`config.mk`:
```
export PLATFORM = asap7
export DESIGN_NAME = imm_ext_unit
export DESIGN_NICKNAME = d
export VERILOG_FILES = /design/src/rtl/imm_ext_pkg.sv /design/src/rtl/imm_extend.sv /design/src/rtl/imm_ext_unit.sv
export SDC_FILE = /design/constraint.sdc
export NUM_CORES = 1
export LEC_CHECK = 0
export BUFFER_PORTS_ARGS = -buffer_cell BUFx2_ASAP7_75t_R
export CORE_MARGIN = 0.75
export CORE_UTILIZATION = 36
export CORNER = BC
export CTS_CLUSTER_DIAMETER = 15
export DETAILED_ROUTE_END_ITERATION = 8
export GPL_TIMING_DRIVEN = 1
export PLACE_DENSITY = 0.76
export SKIP_LAST_GASP = 1
export SLEW_MARGIN = 10
export SYNTH_ARGS = -nofsm -noshare
export SYNTH_HDL_FRONTEND = slang
export SYNTH_SLANG_ARGS = --single-unit
```
`constraint.sdc`:
```
# times in ps, capacitances in fF
create_clock -name clk -period 120 [get_ports clk]
set_input_delay 6 -clock clk [delete_from_list [all_inputs] [get_ports clk]]
set_output_delay 6 -clock clk [all_outputs]
set_load 1 [all_outputs]
```
`src/rtl/imm_ext_pkg.sv`:
```
// Shared constants for the immediate extender.
//   FMT_*       : format-select encodings on B
//   DEF_*_W     : default output and field widths
package imm_ext_pkg;

    localparam logic [1:0] FMT_AOI = 2'b00;
    localparam logic [1:0] FMT_BR  = 2'b01;
    localparam logic [1:0] FMT_JMP = 2'b10;
    localparam logic [1:0] FMT_RSV = 2'b11;

    localparam int DEF_OUT_W = 16;
    localparam int DEF_AOI_W = 4;
    localparam int DEF_BR_W  = 8;
    localparam int DEF_JMP_W = 12;

endpackage

```
`src/rtl/imm_extend.sv`:
```
// Combinational sign/zero extender for one immediate field.
//   f   in  IN_W   field to extend
//   sz  in  1      1 = replicate f MSB, 0 = pad with zeros
//   ext out OUT_W  extended field
// IN_W must be strictly less than OUT_W.
module imm_extend #(
    parameter int IN_W  = 4,
    parameter int OUT_W = 16
) (
    input  logic [IN_W-1:0]  f,
    input  logic             sz,
    output logic [OUT_W-1:0] ext
);

    logic pad;

    assign pad = sz & f[IN_W-1];
    assign ext = {{(OUT_W-IN_W){pad}}, f};

endmodule

```
`src/rtl/imm_ext_unit.sv`:
```
// Immediate-field extender for the decode path. Selects one of three
// immediate fields by format code B, extends it to OUT_W bits and registers
// the result so execute sees it exactly one cycle later.
//   clk      in   1      clock, rising edge
//   rst      in   1      synchronous active-high reset
//   tb       in   AOI_W  AOI immediate          (B=00)
//   tc       in   BR_W   branch immediate       (B=01)
//   td       in   JMP_W  jump immediate         (B=10)
//   B        in   2      format select, 11 = reserved
//   sz       in   1      1 = sign-extend, 0 = zero-extend
//   out      out  OUT_W  registered extended immediate
//   illegal  out  1      registered reserved-format flag
module imm_ext_unit
    import imm_ext_pkg::*;
#(
    parameter int OUT_W = DEF_OUT_W,
    parameter int AOI_W = DEF_AOI_W,
    parameter int BR_W  = DEF_BR_W,
    parameter int JMP_W = DEF_JMP_W
) (
    input  logic             clk,
    input  logic             rst,
    input  logic [AOI_W-1:0] tb,
    input  logic [BR_W-1:0]  tc,
    input  logic [JMP_W-1:0] td,
    input  logic [1:0]       B,
    input  logic             sz,
    output logic [OUT_W-1:0] out,
    output logic             illegal
);

    logic [OUT_W-1:0] ext_aoi, ext_br, ext_jmp;
    logic [OUT_W-1:0] out_d, out_q;
    logic             illegal_d, illegal_q;

    imm_extend #(.IN_W(AOI_W), .OUT_W(OUT_W)) u_ext_aoi (.f(tb), .sz(sz), .ext(ext_aoi));
    imm_extend #(.IN_W(BR_W),  .OUT_W(OUT_W)) u_ext_br  (.f(tc), .sz(sz), .ext(ext_br));
    imm_extend #(.IN_W(JMP_W), .OUT_W(OUT_W)) u_ext_jmp (.f(td), .sz(sz), .ext(ext_jmp));

    // Anything that is not a legal format (including X/Z in simulation)
    // falls to the default arm and is flagged as reserved with a zero operand.
    always_comb begin
        out_d     = '0;
        illegal_d = 1'b0;
        case (B)
            FMT_AOI: out_d = ext_aoi;
            FMT_BR:  out_d = ext_br;
            FMT_JMP: out_d = ext_jmp;
            default: illegal_d = 1'b1;
        endcase
    end

    always_ff @(posedge clk) begin
        if (rst) begin
            out_q     <= '0;
            illegal_q <= 1'b0;
        end else begin
            out_q     <= out_d;
            illegal_q <= illegal_d;
        end
    end

    assign out     = out_q;
    assign illegal = illegal_q;

endmodule

```
==> impl_summary.log, run 1 <==
[metrics] peak per-stage delay on the critical path: around 37 ps
[metrics] wire length per cell after detailed routing: 1.01 um
[metrics] count of port buffers added during placement: 45
[metrics] nets: 160
[metrics] post-route minimum period: between 90 and 100 ps
[metrics] CP Capture Type: output pin
[metrics] post-placement setup slack: about 5.4 ps
[metrics] RSZ-0062 raised after global routing: false
[metrics] count of TritonRoute iterations in the first routing pass: 2
[metrics] run status: complete, no violations
[metrics] post-synthesis sequential area ratio: 43.5%
[metrics] area of the die: 43.7 um2
[metrics] vias in the first global route: 765
[metrics] first-pass GRT wire length: 278 um
[metrics] total core area: 24.7 um2
[metrics] sequential cell area: ~4 um2
[metrics] Die Wd: 6.61 um
[metrics] peak supply drop: 7.47 mV
[metrics] post-CTS setup repair buffer count: 0
[metrics] area growth from synthesis to layout: 51.1%
[metrics] max-slew violation count: 0
[metrics] cell count after placement: around 160
[metrics] starting density of the core: 38.1%
[metrics] Area contributors post-synth: DFFHQNx1_ASAP7_75t_R 43%, AND2x2_ASAP7_75t_R 14%, AO22x1_ASAP7_75t_R 11%
[metrics] clock root buffer: BUFx2_ASAP7_75t_R
[metrics] number of max-cap violations: 0
[metrics] Multi-input gate area: 4.20 um2
[metrics] final worst-path setup slack: just over 20 ps
[metrics] Placer Congestion: 0.481
[metrics] layout filler cell count: 156
[metrics] transition time at the pin with the least slew margin: 37.0 ps
[metrics] clock tree sinks: 14
[metrics] post-synthesis instance area: 9.39 um2
[metrics] f_max: between 10000 and 15000 MHz
[metrics] kind of cell adding the most delay to the critical path: flip-flops
[metrics] share of post-route cells with drive strength above 1: approximately 64%
[metrics] dpl cell area: between 10 and 15 um2
[metrics] TritonCTS clock tree: built
[metrics] CP max stage cell: DFFHQNx1_ASAP7_75t_R
[metrics] CP bufs+invs: 2
[metrics] synthesized area per cell: 0.122 um2
[metrics] Period Utilization, post-route: 83.2%
[metrics] critical path class: flop to output pin
[metrics] power density of the placed cells: around 25000 nW/um2
[metrics] P_leak: between 8 and 9 nW
[metrics] number of buffers inserted during clock tree synthesis: 3
[metrics] number of failing setup endpoints in the final timing report: 0
[metrics] Final Instance Area: 14.2 um2
[metrics] #FFs+latches synth: 14
[metrics] nature of the critical path startpoint: flop
[metrics] chain of cells forming the critical path: INVx1, BUFx2
[metrics] Worst Path Required: 114 ps
[metrics] Die Height: 6.61 um
[metrics] worst-path fanout max: 4
[metrics] mean number of vias per cell: 4.45
[metrics] floorplan row count: 18
[metrics] Boundary Pins: 46
[metrics] remaining number of nets flagged by the antenna check after routing: 0
[metrics] count of warnings emitted by yosys: 1
[metrics] count of instances resized after the clock tree is built: 0
[metrics] Post-DP HPWL: 150 um
[metrics] CTS H-tree lvls: 1
[metrics] setup TNS after final layout: 0 ps
[metrics] worst slack on hold paths: 1.10 ps
[metrics] global router's overall resource usage: 5.10%
[metrics] syn_nets: 106
[metrics] number of standard cells in the final layout excluding fillers: 165
[metrics] most frequent standard cell in the layout excluding fill and tap cells: BUFx2_ASAP7_75t_R
[metrics] pin count of the biggest net entering global routing: 12
[metrics] instance count of the mapped netlist: 77
[metrics] kind of path behind the tightest hold check: primary input to flop
[metrics] number of vias after detailed routing: 734
[metrics] Hold Violations, Final: 0
[metrics] DRC errors left: 0
[metrics] Slew HR: 88.4%
[metrics] total wire length after detailed routing: between 150 and 200 um
[metrics] arrival time of data at the critical path endpoint: 94 ps
[metrics] remaining global-route overflow: 0
[metrics] detailed router's first-iteration violation count: 4
[metrics] area leader, netlist: DFFHQNx1_ASAP7_75t_R
[metrics] buffer depth of the longest clock path: 2
[metrics] hold buffers post-CTS: 5
[metrics] Clock Pin Slew Worst Setup and Hold Paths: roughly 15 ps
[metrics] diode count: 0
[metrics] leading cell types in the layout, fill and taps excluded: 54 x BUFx2_ASAP7_75t_R, 17 x INVx1_ASAP7_75t_R, 15 x AND2x2_ASAP7_75t_R, 14 x DFFHQNx1_ASAP7_75t_R, 10 x OA21x2_ASAP7_75t_R
[metrics] count of different cell masters after synthesis: 10
[metrics] proportion of netlist area held by the largest area contributor: 43.5%
stage by stage:
stage	util [%]	power, mW
final	57.5	0.359
after global routing	57.5	0.372
after CTS	57.2	0.360
after detailed placement	54.8	0.279
after global placement	54.8	0.278
after floorplan	-	0.243
tightest hold or removal path, delay by kind of cell:
kind,cells,cell delay [ps]
AND/OR/NAND/NOR,1,13
AO/OA/AOI/OAI,1,14
buffers and inverters,1,10
path summary, 6_finish.rpt:
| path | from | endpoint | slack, ps | cells after the start |
|---|---|---|---|---|
| worst max-delay path | out[14]$_SDFF_PP0_ | out[15] | 20 | 2 |
| worst min-delay path | tc[3] | out[3]$_SDFF_PP0_ | 1 | 3 |
cell type report:
cell class                 count  area share (%)
sequential                    14            28.8
clock buffer                   3            1.54
timing repair buffer          53            27.4
tap                           36            7.40
multi-input combinational     42            29.6
inverter                      17            5.24
state kept, by name, indices dropped and copies added (netlist names):
register / cells
illegal: 1
out: 13
per-layer routing:
layer | vias up | wire [um] | global-route usage, %
M2 | 310 | 58 | 8.78
M7 | - | 0 | 0
M4 | 23 | 16 | 1.88
M1 | 350 | - | -
M5 | 0 | 22 | 5.74
M3 | 51 | 70 | 9.12
M6 | 0 | 0 | 0
where the power goes:
part	switching, mW	leakage, nW	internal, mW
sequential	0.00258	2.27	0.187
clock	0.0484	0.130	0.0339
combinational	0.0320	5.89	0.0554
total	0.0829	8.30	0.276
cell usage after synthesis:
library cell          count
BUFx6f_ASAP7_75t_R        1
OA21x2_ASAP7_75t_R       10
DFFHQNx1_ASAP7_75t_R     14
INVx1_ASAP7_75t_R        17
AND3x1_ASAP7_75t_R        3
AO21x1_ASAP7_75t_R        5
BUFx2_ASAP7_75t_R         3
AND4x2_ASAP7_75t_R        1
AND2x2_ASAP7_75t_R       15
AO22x1_ASAP7_75t_R        8
cells by family after synthesis:
family,share of synthesized area (%)
AOI/OAI and AO/OA,26.7
buffers and inverters,11.8
DFF,43.5
and+or+nand+nor,18.0
(Power assumes the default switching activity.)
==> run 2, diff against run 1 <==
- ABC_AREA: default -> 1
- PLACE_DENSITY: 0.76 -> 0.73
- clock period: 120 -> 80 ps (I/O delays scaled with it)
==> run 2 against run 1 <==
Against the previous run: the flow now finishes with violations (negative setup slack); first-iteration DRC count increased to 4.0 times the previous value; critical endpoint unchanged; sequential cell count unchanged; largest power group unchanged; via count increased by 33%; critical path type unchanged; core utilization decreased by 5.9 points; sequential share of layout area decreased by 6.6 points; die area increased by 30%; cell count increased by 34%; cell area increased by 30%; worst setup slack got worse by 38 ps; clock power increased by 62%; combinational power increased by 100%; global-route usage increased by 0.53 points.
==> impl_summary.log, run 2 <==
[metrics] peak supply drop: 7.07 mV
[metrics] leading cell types in the layout, fill and taps excluded: 46 x BUFx2_ASAP7_75t_R, 34 x INVx1_ASAP7_75t_R, 29 x NOR2x1_ASAP7_75t_R, 19 x BUFx3_ASAP7_75t_R, 14 x DFFHQNx1_ASAP7_75t_R
[metrics] clock tree sinks: 14
[metrics] proportion of netlist area held by the largest area contributor: 31.2%
[metrics] Clock Pin Slew Worst Setup and Hold Paths: 18 ps
[metrics] DRC errors left: 0
[metrics] layout filler cell count: 205
[metrics] worst hold endpoint: out[0]$_SDFF_PP0_
[metrics] top_reg_cell synth: DFFHQNx1_ASAP7_75t_R
[metrics] starting density of the core: 36.8%
[metrics] total wire length after detailed routing: 224 um
[metrics] sequential cell area: 4.08 um2
[metrics] clock root buffer: BUFx2_ASAP7_75t_R
[metrics] pin count of the biggest net entering global routing: 14
[metrics] remaining number of nets flagged by the antenna check after routing: 0
[metrics] area growth from synthesis to layout: 40.4%
[metrics] diode count: 0
[metrics] detailed router's first-iteration violation count: 16
[metrics] nature of the critical path startpoint: flop
[metrics] number of vias after detailed routing: 978
[metrics] final worst-path setup slack: -18.1 ps
[metrics] max FFs per register: 13
[metrics] library cell with the highest instance count after synthesis: INVx1_ASAP7_75t_R
[metrics] number of cells on the worst hold path: 4
[metrics] Die Height: ~7.5 um
[metrics] Worst Path Required: 76 ps
[metrics] run status: complete, but fails checks
[metrics] CP Capture Type: output pin
[metrics] Period Utilization, post-route: 123%
[metrics] count of warnings emitted by yosys: 1
[metrics] Area contributors post-synth: DFFHQNx1_ASAP7_75t_R 31%, NOR2x1_ASAP7_75t_R 19%, INVx1_ASAP7_75t_R 12%
[metrics] Multi-input gate area: 6.14 um2
[metrics] Slew HR: 82.1%
[metrics] Die Wd: about 7.5 um
[metrics] critical path class: flop to output pin
[metrics] CTS H-tree lvls: 1
[metrics] P_leak: 10.1 nW
[metrics] post-CTS setup repair buffer count: 0
[metrics] transition time at the pin with the least slew margin: approximately 57 ps
[metrics] count of different cell masters after synthesis: 16
[metrics] f_max: 10200 MHz
[metrics] post-synthesis sequential area ratio: between 30 and 40%
[metrics] arrival time of data at the critical path endpoint: 94 ps
[metrics] worst slack on hold paths: 0.00373 ps
[metrics] post-route minimum period: around 100 ps
[metrics] area of the die: 56.7 um2
[metrics] RSZ-0062 raised after global routing: true
[metrics] global router's overall resource usage: 5.63%
[metrics] setup TNS after final layout: -214 ps
[metrics] max-slew violation count: 0
[metrics] area leader, netlist: DFFHQNx1_ASAP7_75t_R
[metrics] mean number of vias per cell: 4.43
[metrics] count of TritonRoute iterations in the first routing pass: 2
[metrics] number of buffers inserted during clock tree synthesis: 3
[metrics] nets: roughly 210
[metrics] worst-path fanout max: 4
[metrics] wire length per cell after detailed routing: 1.01 um
[metrics] post-synthesis instance area: 13.1 um2
[metrics] Post-DP HPWL: 197 um
[metrics] #FFs+latches synth: 14
[metrics] number of max-cap violations: 0
[metrics] first-pass GRT wire length: 414 um
[metrics] failing checks: negative setup slack
[metrics] total power: around 600 uW
[metrics] syn_nets: roughly 150
[metrics] async set-reset flop share out of synthesis: 0%
[metrics] instance count of the mapped netlist: 119
[metrics] TritonCTS clock tree: built
[metrics] kind of path behind the tightest hold check: primary input to flop
[metrics] most frequent standard cell in the layout excluding fill and tap cells: BUFx2_ASAP7_75t_R
[metrics] power density of the placed cells: 32200 nW/um2
[metrics] total core area: 35.6 um2
[metrics] leading cell types by count after synthesis: 35 x INVx1_ASAP7_75t_R, 29 x NOR2x1_ASAP7_75t_R, 14 x DFFHQNx1_ASAP7_75t_R
[metrics] vias in the first global route: 1117
[metrics] Hold Violations, Final: 0
[metrics] min-delay src: tc[0]
[metrics] remaining global-route overflow: 0
[metrics] count of port buffers added during placement: 45
[metrics] number of failing setup endpoints in the final timing report: 17
[metrics] share of post-route cells with drive strength above 1: 42.9%
[metrics] Placer Congestion: 0.491
[metrics] synthesized area per cell: 0.110 um2
[metrics] Boundary Pins: 46
[metrics] floorplan row count: 22
[metrics] buffer depth of the longest clock path: 2
==> run 2: worst max-delay path by stage <==
| stage | start | end | slack [ps] |
|---|---|---|---|
| 2_1_floorplan | B[0] | out[14]$_SDFF_PP0_ | -12 |
| 3_3_place_gp | B[0] | out[14]$_SDFF_PP0_ | -25 |
| 3_5_place_dp | B[0] | out[8]$_SDFF_PP0_ | -28 |
| 4_1_cts | out[14]$_SDFF_PP0_ | out[13] | -18 |
| 5_1_grt | out[14]$_SDFF_PP0_ | out[13] | -22 |
| 6_report | out[14]$_SDFF_PP0_ | out[15] | -18 |
==> run 2: cell type report <==
| class | count | share of cell area, % |
|---|---|---|
| clock buffer | 3 | 1.19 |
| multi-input combinational | 59 | 33.4 |
| timing repair buffer | 62 | 26.1 |
| sequential | 14 | 22.2 |
| tap | 44 | 6.98 |
| inverter | 39 | 10.2 |
==> run 2: through the flow <==
stage          std cells  worst slack [ps]  cell area [um2]  utilization (%)
2_1_floorplan        119             -11.7             13.3                -
3_3_place_gp         203             -25.4             16.8             47.2
3_5_place_dp         203             -28.2             16.8             47.2
4_1_cts              221             -17.8             18.4             51.6
5_1_grt              221             -22.4             18.4             51.6
6_report             221             -18.1             18.4             51.6
==> run 2: cells by family (layout without fill, tap and decap cells) <==
logic type,Yosys count,count (layout),synth area share (%)
compound gates,14,14,12.4
buf+inv,46,104,21.9
flops,14,14,31.2
simple gates,45,45,34.5
==> run 2: where the power goes <==
part	switching [mW]	total (mW)	internal, mW
Sequential	0.00379	0.283	0.279
Clock	0.0816	0.133	0.0510
Combinational	0.0912	0.176	0.0853
==> run 2: metal layers <==
metal / wire length (um) / track usage, % / share of wire, %
M2: 81 / 10.1 / 36
M6: 0 / 0 / 0
M4: 21 / 2.41 / 9.4
M3: 108 / 12.2 / 48
M7: 0 / 0 / 0
M5: 13 / 2.70 / 5.8
==> run 2: critical path, cell delays in order, from the launching register on <==
cell and delay (ps):
DFFHQNx1_ASAP7_75t_R 40, INVx2_ASAP7_75t_R 9, BUFx3_ASAP7_75t_R 14
==> run 2: timing repair <==
action | 4_1_cts | 5_1_grt
endpoints found under the hold margin | 8 | 0
hold buffers | 15 | 0
gates resized for setup | 18 | 0
endpoints found under the setup margin | 17 | 17
==> run 3, diff against run 2 <==
- CORE_UTILIZATION: 36 -> 28
- PLACE_DENSITY: 0.73 -> 0.6
- clock period: 80 -> 120 ps (I/O delays scaled with it)
==> run 3 against run 2 <==
Against the previous run: critical path depth unchanged; global-route usage decreased by 1.4 points; the run now ends clean; largest power group unchanged; largest cell class unchanged; sequential cell count unchanged; critical endpoint is now out[13].
==> impl_summary.log, run 3 (synthesized netlist as in run 2, its figures left out) <==
[metrics] arrival time of data at the critical path endpoint: 95 ps
[metrics] nets: just under 200
[metrics] sequential cell area: 4.08 um2
[metrics] layout filler cell count: 254
[metrics] global routing M2 resource utilization: 9.69%
[metrics] count of port buffers added during placement: between 40 and 50
[metrics] leading cell types in the layout, fill and taps excluded: 53 x BUFx2_ASAP7_75t_R, 35 x INVx1_ASAP7_75t_R, 29 x NOR2x1_ASAP7_75t_R, 14 x DFFHQNx1_ASAP7_75t_R, 13 x AOI21x1_ASAP7_75t_R
[metrics] share of post-route cells with drive strength above 1: 38.9%
[metrics] Final Instance Area: about 18 um2
[metrics] M4 global-route usage: 2.67%
[metrics] total core area: 45.9 um2
[metrics] setup TNS after final layout: 0 ps
[metrics] TritonCTS clock tree: built
[metrics] pin count of the biggest net entering global routing: 14
[metrics] CP Capture Type: output pin
[metrics] floorplan row count: 25
[metrics] transition time at the pin with the least slew margin: 58.6 ps
[metrics] Die Wd: 8.34 um
[metrics] wire length per cell after detailed routing: about 0.97 um
[metrics] number of vias after detailed routing: about 860
[metrics] Hold Violations, Final: 0
[metrics] dpl cell area: 17.0 um2
[metrics] max FFs per register: 13
[metrics] final worst-path setup slack: 19.4 ps
[metrics] detailed router's first-iteration violation count: 4
[metrics] Placer Congestion: 0.502
[metrics] P_leak: 9.19 nW
[metrics] nature of the critical path startpoint: flop
[metrics] Die Height: between 8 and 9 um
[metrics] total power: 381 uW
[metrics] area growth from synthesis to layout: 34.1%
[metrics] Slew HR: 81.7%
[metrics] total wire length after detailed routing: 210 um
[metrics] f_max: between 9000 and 10000 MHz
[metrics] area of the die: 69.5 um2
[metrics] clock root buffer: BUFx2_ASAP7_75t_R
[metrics] count of instances resized after the clock tree is built: 0
[metrics] kind of path behind the tightest hold check: primary input to flop
[metrics] remaining number of nets flagged by the antenna check after routing: 0
[metrics] worst-path fanout max: 4
[metrics] number of failing setup endpoints in the final timing report: 0
[metrics] routing layer with the top usage in global route: M2
[metrics] number of max-cap violations: 0
[metrics] Clock Pin Slew Worst Setup and Hold Paths: 17 ps
[metrics] CTS H-tree lvls: 1
[metrics] buffer depth of the longest clock path: 2
[metrics] peak supply drop: roughly 3 mV
[metrics] starting density of the core: between 20 and 30%
[metrics] mean number of vias per cell: between 3 and 4
[metrics] Post-DP HPWL: 190 um
[metrics] Worst Path Required: 114 ps
[metrics] clock tree sinks: 14
[metrics] diode count: 0
[metrics] most frequent standard cell in the layout excluding fill and tap cells: BUFx2_ASAP7_75t_R
[metrics] critical path class: flop to output pin
[metrics] run status: complete, no violations
[metrics] global router's overall resource usage: 4.27%
[metrics] Period Utilization, post-route: between 80% and 90%
[metrics] RSZ-0062 raised after global routing: false
[metrics] DRC errors left: 0
[metrics] Multi-input gate area: between 6 and 7 um2
[metrics] number of buffers inserted during clock tree synthesis: 3
[metrics] post-placement setup slack: 11.2 ps
[metrics] vias in the first global route: 945
[metrics] first-pass GRT wire length: between 300 and 400 um
[metrics] remaining global-route overflow: 0
[metrics] count of TritonRoute iterations in the first routing pass: 2
[metrics] post-route minimum period: 101 ps
[metrics] max-slew violation count: 0
[metrics] power density of the placed cells: 21700 nW/um2
[metrics] Boundary Pins: 46
[metrics] M3 track utilization from global routing: 7.19%
==> run 3: critical path, cell delays in order, from the launching register on <==
cell and delay, ps:
DFFHQNx1_ASAP7_75t_R 37, INVx1_ASAP7_75t_R 11, BUFx2_ASAP7_75t_R 16
==> run 3: timing repair <==
item	CTS	global route
endpoints found under the hold margin	5	0
hold buffers	5	0
setup buffers	0	0
endpoints found under the setup margin	0	0
==> run 3: cell type report <==
type	instances	share of cell area, %
clock buffer	3	1.25
inverter	39	10.5
multi-input combinational	59	35.0
sequential	14	23.3
tap	50	8.31
timing repair buffer	52	21.8
==> run 3: where the power goes <==
group / leakage, nW / internal (mW) / switching, mW / total, mW
combinational: 6.77 / 0.0476 / 0.0580 / 0.106
clock: 0.130 / 0.0340 / 0.0525 / 0.0865
sequential: 2.28 / 0.186 / 0.00237 / 0.189
==> run 3: worst paths after layout <==
kind              slack, ps  cells after the start               start           endpoint
setup / recovery         19                      2  out[14]$_SDFF_PP0_            out[13]
hold / removal          0.7                      5               td[3]  out[3]$_SDFF_PP0_
==> run 3: metal layers <==
metal,wire (um),up-vias
M6,0,0
M7,0,-
M4,33,17
M5,9,0
M2,89,368
M1,-,426
M3,77,53
==> run 3: metrics by stage <==
stage          hold WS, ps  std cells  utilization (%)
2_1_floorplan         10.8        119                -
5_1_grt               1.20        217             38.2
4_1_cts              0.137        217             38.2
3_3_place_gp          24.9        209             37.0
6_report             0.652        217             38.2
3_5_place_dp          24.8        209             37.0
